## config.mk

```make
export PLATFORM = ihp-sg13g2
export DESIGN_NAME = key_event_gen
export DESIGN_NICKNAME = d
export VERILOG_FILES = /design/src/rtl/key_event_gen.sv
export SDC_FILE = /design/constraint.sdc
export NUM_CORES = 1
export LEC_CHECK = 0
export BUFFER_PORTS_ARGS = -buffer_cell sg13g2_buf_2
export CORE_MARGIN = 20
export CORE_UTILIZATION = 39
export CTS_BUF_LIST = sg13g2_buf_8 sg13g2_buf_16
export CTS_CLUSTER_SIZE = 4
export DETAILED_ROUTE_END_ITERATION = 10
export GPL_TIMING_DRIVEN = 0
export SETUP_SLACK_MARGIN = 0.2
export SYNTH_ARGS = -nofsm -noshare
export SYNTH_HDL_FRONTEND = slang
export SYNTH_SLANG_ARGS = --single-unit
```

## constraint.sdc

```tcl
create_clock -name clk -period 1.9 [get_ports clk]
set_input_delay 0.285 -clock clk [delete_from_list [all_inputs] [get_ports clk]]
set_output_delay 0.285 -clock clk [all_outputs]
set_load 0.05 [all_outputs]
```

## src/rtl/key_event_gen.sv

```systemverilog
// key_event_gen: per-channel push-button conditioner.
// Each raw input goes through a two-flop synchroniser and a debounce counter.
// Accepted edges produce one-cycle press/release pulses. A keyboard-style
// auto-repeat strobe fires on press, again after a hold delay, and then at a
// fixed rate while the button stays down.
// The release/repeat strobes are named release_pulse/repeat_pulse because
// "release" and "repeat" are reserved words in SystemVerilog.
module key_event_gen #(
  parameter int CLK_FREQ        = 10,
  parameter int N               = 4,
  parameter int DEBOUNCE_US     = 10000,
  parameter int REPEAT_DELAY_US = 500000,
  parameter int REPEAT_RATE_US  = 100000
) (
  input  logic         clk,
  input  logic         rst_n,
  input  logic [N-1:0] btn_i,
  output logic [N-1:0] btn_o,
  output logic [N-1:0] press,
  output logic [N-1:0] release_pulse,
  output logic [N-1:0] repeat_pulse
);

  localparam int D      = CLK_FREQ * DEBOUNCE_US;
  localparam int P      = CLK_FREQ * REPEAT_DELAY_US;
  localparam int R      = CLK_FREQ * REPEAT_RATE_US;
  localparam int PR_MAX = (P > R) ? P : R;
  localparam int CW     = $clog2(D + 1);
  localparam int TW     = (PR_MAX > 1) ? $clog2(PR_MAX) : 1;

  typedef enum logic [1:0] {
    S_IDLE,
    S_DELAY,
    S_REPEAT
  } state_t;

  logic [N-1:0] meta;
  logic [N-1:0] sync;

  // Two-flop synchroniser for the asynchronous button inputs.
  always_ff @(posedge clk or negedge rst_n) begin
    if (!rst_n) begin
      meta <= '0;
      sync <= '0;
    end else begin
      meta <= btn_i;
      sync <= meta;
    end
  end

  for (genvar g = 0; g < N; g++) begin : g_ch
    logic [CW-1:0] cnt;
    logic          lvl;
    logic          prs;
    logic          rls;
    logic          rpt;
    logic          differ;
    logic          accept;
    logic          rise;
    logic          fall;
    state_t        state;
    state_t        state_next;
    logic [TW-1:0] timer;
    logic [TW-1:0] timer_next;
    logic          rpt_next;

    // A change is accepted on the D-th consecutive sample that disagrees
    // with the stable level; rise/fall are that same-edge decision.
    assign differ = sync[g] ^ lvl;
    assign accept = differ && (cnt == CW'(D - 1));
    assign rise   = accept && sync[g];
    assign fall   = accept && !sync[g];

    // Debounce counter, stable level and registered press/release pulses.
    always_ff @(posedge clk or negedge rst_n) begin
      if (!rst_n) begin
        cnt <= '0;
        lvl <= 1'b0;
        prs <= 1'b0;
        rls <= 1'b0;
      end else begin
        prs <= rise;
        rls <= fall;
        if (!differ || accept) begin
          cnt <= '0;
        end else begin
          cnt <= cnt + 1'b1;
        end
        if (accept) begin
          lvl <= sync[g];
        end
      end
    end

    // Auto-repeat state, timer and registered repeat strobe.
    always_ff @(posedge clk or negedge rst_n) begin
      if (!rst_n) begin
        state <= S_IDLE;
        timer <= '0;
        rpt   <= 1'b0;
      end else begin
        state <= state_next;
        timer <= timer_next;
        rpt   <= rpt_next;
      end
    end

    // Auto-repeat next state: an accepted fall beats a same-cycle expiry.
    always_comb begin
      state_next = state;
      timer_next = timer;
      rpt_next   = 1'b0;
      unique case (state)
        S_IDLE: begin
          if (rise) begin
            state_next = S_DELAY;
            timer_next = TW'(P - 1);
            rpt_next   = 1'b1;
          end
        end
        S_DELAY: begin
          if (fall) begin
            state_next = S_IDLE;
          end else if (timer == '0) begin
            state_next = S_REPEAT;
            timer_next = TW'(R - 1);
            rpt_next   = 1'b1;
          end else begin
            timer_next = timer - 1'b1;
          end
        end
        S_REPEAT: begin
          if (fall) begin
            state_next = S_IDLE;
          end else if (timer == '0) begin
            timer_next = TW'(R - 1);
            rpt_next   = 1'b1;
          end else begin
            timer_next = timer - 1'b1;
          end
        end
        default: begin
          state_next = S_IDLE;
        end
      endcase
    end

    assign btn_o[g]         = lvl;
    assign press[g]         = prs;
    assign release_pulse[g] = rls;
    assign repeat_pulse[g]  = rpt;
  end

endmodule
```

==> results of run 1 <==
-- cell type report --
class	count	area (um2)	share of cell area [%]
Buffer	90	929.0	4.429
Clock buffer	49	1504	7.171
Inverter	39	212.3	1.012
Multi-Input combinational cell	754	7760	37.00
Sequential cell	192	9420	44.91
Timing Repair Buffer	123	1150	5.484
-- final timing paths --
check,cells past startpoint,slack [ns],endpoint
worst min register to register,0,0.19,sync[3]
worst max-delay path,13,0.18,g_ch[1].timer[19]
worst max register to register,13,0.18,g_ch[1].timer[19]
worst min-delay path,0,0.19,sync[3]
min in group asynchronous,3,0.48,g_ch[1].timer[15]
max in group asynchronous,6,0.65,g_ch[3].cnt[5]
-- routing by layer --
layer / GRT usage (%) / share of wire [%]
Metal4: 0 / 1.8
Metal2: 14.55 / 54
Metal3: 9.683 / 44
Metal5: 0 / 0
-- logic make-up after synthesis --
group	share of synthesized area, %
AOI/OAI and AO/OA	8.074
xor gates and xnor gates	6.780
buffers and inverters	6.092
DFF	51.69
muxes	0.9970
and+or+nand+nor	26.37
-- worst max-delay path: stages (launching register included) --
cell      delay [ns]
dfrbpq_1        0.17
buf_4           0.09
or2_1           0.12
nor4_2          0.19
nand3_1         0.14
buf_4           0.11
buf_8           0.07
a221oi_1        0.20
buf_8           0.13
buf_16          0.07
buf_16          0.06
buf_16          0.07
and3_1          0.12
o21ai_1         0.06
-- metrics by stage --
| stage | cell area, um2 | utilization, % | worst slack (ns) |
|---|---|---|---|
| floorplan | 18200 | - | 0.4184 |
| global placement | 18390 | 40.31 | -1.088 |
| detailed placement | 18770 | 41.14 | -0.3801 |
| CTS | 20600 | 45.16 | 0.2028 |
| global route | 20980 | 45.98 | 0.04287 |
| finish | 20980 | 45.98 | 0.1751 |
-- power by group --
part | switching [mW] | total (mW) | internal (mW)
clock network | 1.24 | 3.74 | 2.50
registers | 0.0119 | 5.51 | 5.50
logic | 0.0966 | 0.148 | 0.0511
-- timing repair --
item / 4_1_cts / 5_1_grt
resized for setup: 28 / 33
pin swaps: 12 / 33
setup endpoints to repair: 55 / 88
hold buffers: 4 / 0
hold endpoints to repair: 4 / 0
gates cloned: 0 / 0
setup buffers: 18 / 28
-- flip-flops by register name (all words and copies together), names as in the netlist --
| register | cells |
|---|---|
| g_ch.cnt | 68 |
| g_ch.rls | 4 |
| g_ch.state | 8 |
| g_ch.lvl | 4 |
| sync | 4 |
| meta | 4 |
| g_ch.rpt | 4 |
| g_ch.prs | 4 |
| g_ch.timer | 92 |
-- layout by cell type, fill, tap and decap left out, types with 15 or more instances in the layout --
| master | instances |
|---|---|
| inv_1 | 39 |
| xor2_1 | 44 |
| nand4_1 | 26 |
| nand2_1 | 94 |
| buf_16 | 20 |
| a21o_1 | 29 |
| o21ai_1 | 68 |
| nand2b_1 | 17 |
| and4_1 | 15 |
| or4_1 | 17 |
| buf_1 | 133 |
| a21oi_1 | 26 |
| nor2b_1 | 15 |
| or2_1 | 17 |
| xnor2_1 | 41 |
| and2_1 | 29 |
| dfrbpq_1 | 184 |
| nand3_1 | 53 |
| buf_8 | 44 |
| buf_2 | 51 |
| nor4_1 | 24 |
| and3_1 | 15 |
| nor2_1 | 126 |
| nor3_1 | 28 |
==> metrics.yaml, run 1 <==
run_status:
  outcome: "complete, but fails checks"
  violations: "max-fanout violations"
critical_path:
  end_kind: "flop"
  crit_arrival_ns: 1.97
  required_ns: 2.15
  critPathLaunch: "g_ch[1].cnt[8]"
  criticalPathCategory: "reg2reg"
  crit_path_max_fanout: 8
  timing.rr.start: "g_ch[1].cnt[8]"
  start_kind: "flop"
logic_synthesis:
  synth_cells: 1075
  synthDistinctLibCells: 36
  netlist_area_mm2: 0.01820
  synth_largest_area_cell: "dfrbpq_1"
  synth_area_per_cell_um2: 16.93
  synth_common_cells: "dfrbpq_1 (192), nor2_1 (126), nand2_1 (97)"
  netlist_top_cells_area: "dfrbpq_1 (52%), nor2_1 (5.0%), nand2_1 (3.9%)"
  synth_top_area_share_pct: 51.69
  ys_seq_area_share_pct: 51.69
  ys_warn_count: 1
  ys_seq_elements: 192
  syn_nets: 1081
  synthFlopType: "dfrbpq_1"
  yosysMostFrequentCell: "dfrbpq_1"
power:
  ir_drop_mv: 7.508
  total_power_mw: 9.400
  p_per_area_mw_per_mm2: 448.1
  leakage_nw: 1680
min_path:
  hold_start: "meta[3]"
  worstHoldPathType: "reg2reg"
clock_tree:
  ctsRootBufferMaster: "buf_8"
  cts_tree: "built"
  clk_path_buf_depth: 3
  cts_made_buffers: 49
  path_clk_slew_ns: 0.03
  h-tree-depth: 5
  clk_latency_ns: 0.37
  clkSinkCount: 192
die:
  die_h_um: 256.0
  tap-cell-count: 0
  pin_count: 22
  die_area_mm2: 0.06554
  dieWidth_um: 256.0
  start_util_pct: 39.89
  rows: 56
  core_area_mm2: 0.04562
timing:
  fin_crit_ns: 1.725
  report.final.hold_viol_count: 0
  max_freq_mhz: 579.7
  period_share_pct: 90.78
  setup_viol: 0
  fanout_violations: 1
  slew_violations: 0
  skew_ns: 0.006561
  holdWs_ns: 0.1916
  relSlewSlack_pct: 85.01
  tightest_slew_ns: 0.3759
  rsz0062_at_grt: "true"
  setup_tns_ns: 0
place:
  portBuffers: 21
  hpwl_um: 20140
  dp.cells: 1148
  gp_congestion: 0.4582
grt:
  grt_pass1_vias: 7840
  antenna_found_initial: 0
  grt_usage_pct: 5.932
  grt_overflow_total: 0
  grt_max_degree: 17
  grt_pass1_wl_um: 47610
detailed_routing:
  postRouteWirelength_um: 29690
  viasPerCell: 6.255
  dr_wl_metal4_um: 524
  firstDrtPassIters: 4
  drc: 0
  drt_iter0_drc: 366
  wl_per_cell_um: 23.81
  metal3WireLength_um: 13000
  ant_nets: 0
  wirelength_metal2_um: 16160
  vias: 7800
finish:
  antenna-diode-count: 0
  drive_above_1_share_pct: 13.47
  nets: 1255
  syn_to_final_growth_pct: 15.26
  stdcell_count: 1247
  fillCellCount: 2620
run:
  max-cap-violations: 0
Note: power is estimated with default switching activity, not from simulation.
==> run 2: changes to the inputs <==
Settings changed: CORE_MARGIN 20 to unset.
==> run 2 against run 1 <==
The run still ends with max-fanout violations unresolved. Cell area rose by 0.72%. Via count rose by 0.21%. Clock power barely moved. Maximum frequency fell by 1.0%.
==> metrics.yaml, run 2 (synthesis gave the netlist of run 1 again) <==
timing:
  slew_violations: 0
  relSlewSlack_pct: 85.79
  rsz0062_at_grt: "true"
  fanout_violations: 1
  period_share_pct: 91.73
  max_freq_mhz: 573.8
  report.final.hold_viol_count: 0
  finalWorstSetupSlack_ns: 0.1571
  setup_viol: 0
  fin_crit_ns: 1.743
  skew_ns: 0.006123
  tightest_slew_ns: 0.3562
clock_tree:
  cts_tree: "built"
  clk_latency_ns: 0.37
  ctsRootBufferMaster: "buf_8"
  path_clk_slew_ns: 0.03
  cts_made_buffers: 49
  h-tree-depth: 5
  clk_path_buf_depth: 3
  clkSinkCount: 192
place:
  dp_slack_ns: -0.4583
  portBuffers: 21
  hpwl_um: 20080
  gp_congestion: 0.4378
  post_dp_cell_area_mm2: 0.01877
run_status:
  violations: "max-fanout violations"
  outcome: "complete, but fails checks"
grt:
  grtUsagemetal2_pct: 15.27
  antenna_found_initial: 0
  metal4_usage_pct: 0.1032
  use_metal3_pct: 10.01
  busiest_layer: "Metal2"
  grt_pass1_vias: 8006
  grt_max_degree: 17
  grt_overflow_total: 0
  grt_pass1_wl_um: 48040
  grt_usage_pct: 6.218
power:
  p_int_mw: 8.048
  pwr-share-clk_pct: 39.8
  combPwrFrac_pct: 1.6
  p_per_area_mw_per_mm2: 445.1
  total_power_mw: 9.403
  leakage_nw: 1672
  ir_drop_mv: 5.849
  seq_power_share_pct: 58.6
  swShare_pct: 14.39
  p_sw_mw: 1.353
finish:
  syn_to_final_growth_pct: 16.09
  final_common_cell: "dfrbpq_1"
  regMostFlops: "g_ch.timer"
  largest_register_ffs: 92
  nets: 1266
  final_area_mm2: 0.02113
  largestRegisters: "g_ch.timer (92), g_ch.cnt (68), g_ch.state (8)"
  antenna-diode-count: 0
  utilization_pct: 46.31
  drive_above_1_share_pct: 13.51
  final_cell_mix: "dfrbpq_1 (182), buf_1 (144), nor2_1 (126)"
die:
  core_area_mm2: 0.04562
  dieWidth_um: 251.0
  start_util_pct: 39.89
  tap-cell-count: 0
  rows: 56
  die_h_um: 251.0
  pin_count: 22
  die_area_mm2: 0.06301
detailed_routing:
  drt_iter0_drc: 408
  drc: 0
  wl_per_cell_um: 23.37
  viasPerCell: 6.213
  wirelength_metal2_um: 16180
  metal3WireLength_um: 12660
  postRouteWirelength_um: 29400
  firstDrtPassIters: 5
  dr_wl_metal4_um: 565
  vias: 7816
  ant_nets: 0
critical_path:
  crit_buf_inv: 11
  max_stage_delay_ns: 0.20
  criticalPathCategory: "reg2reg"
  crit_arrival_ns: 2.00
  crit_chain: "buf_8 > xnor2_1 > nor4_2 > buf_1 > buf_1 > buf_1 > buf_1 > buf_1 > buf_1 > buf_1 > buf_1 > buf_2 > nand4_1 > buf_4 > nand2_2 > a21oi_1 > a21o_1"
  crit_path_max_fanout: 5
  cp_top_family: "buffers and inverters"
  crit_top_cell: "buf_1"
  required_ns: 2.16
  end_kind: "flop"
  start_kind: "flop"
  slowest_stage: "dfrbpq_2"
run:
  max-cap-violations: 0
min_path:
  worstHoldPathType: "reg2reg"
==> run 2: cell count changes in the layout (fill, tap and decap cells not counted), sizes merged <==
cell / delta
buf: +11
==> run 2: timing repair <==
item,in CTS,in global routing
pin swaps,13,28
hold buffers,4,0
endpoints found under the hold margin,4,0
endpoints found under the setup margin,63,71
setup buffers,21,35
resized for setup,32,35
==> run 2: metal layers <==
layer / part of all wire [%] / vias to the layer above
Metal3: 43 / 128
Metal4: 1.9 / 0
Metal1: - / 4180
Metal5: 0 / -
Metal2: 55 / 3508
==> run 2: final timing paths <==
path / slack [ns] / end / startpoint / cells after the start
min in group asynchronous: 0.50 / g_ch[2].timer[7] / rst_n / 3
setup / recovery: 0.16 / g_ch[1].timer[17] / sync[1] / 17
hold reg to reg: 0.19 / sync[2] / meta[2] / 0
setup reg to reg: 0.16 / g_ch[1].timer[17] / sync[1] / 17
max in group asynchronous: 0.65 / g_ch[0].cnt[14] / rst_n / 6
hold / removal: 0.19 / sync[2] / meta[2] / 0
==> run 2: power groups by stage <==
stage / Combinational, mW / Clock (mW) / Sequential (mW)
floorplan: 0.0494 / 0 / 5.56
global placement: 0.115 / 0 / 5.59
detailed placement: 0.138 / 0 / 5.56
CTS: 0.149 / 3.79 / 5.51
global route: 0.168 / 3.97 / 5.51
finish: 0.149 / 3.74 / 5.51
==> run 2: worst register-to-register path, delay by kind of cell, from the launching register on <==
kind,cells,stage delay (ns)
AOI/OAI and AO/OA,2,0.14
xor gates and xnor gates,1,0.13
buffers and inverters,11,0.85
DFF,1,0.20
and+or+nand+nor,3,0.33
==> run 2: metrics by stage <==
step	hold WS [ns]	std cells	TNS, ns
6_report	0.1917	1258	0
2_1_floorplan	0.1836	1075	0
4_1_cts	0.1913	1223	0
5_1_grt	0.1962	1258	0
3_5_place_dp	0.1842	1149	-6.044
3_3_place_gp	0.1842	1096	-193.81
==> run 2: final cells by class <==
| class | instances | area (um2) |
|---|---|---|
| timing repair buffer | 134 | 1266 |
| sequential | 192 | 9424 |
| buffer | 90 | 958.0 |
| multi-input combinational | 754 | 7762 |
| inverter | 39 | 212.3 |
| clock buffer | 49 | 1504 |
| fill | 2622 | 24490 |
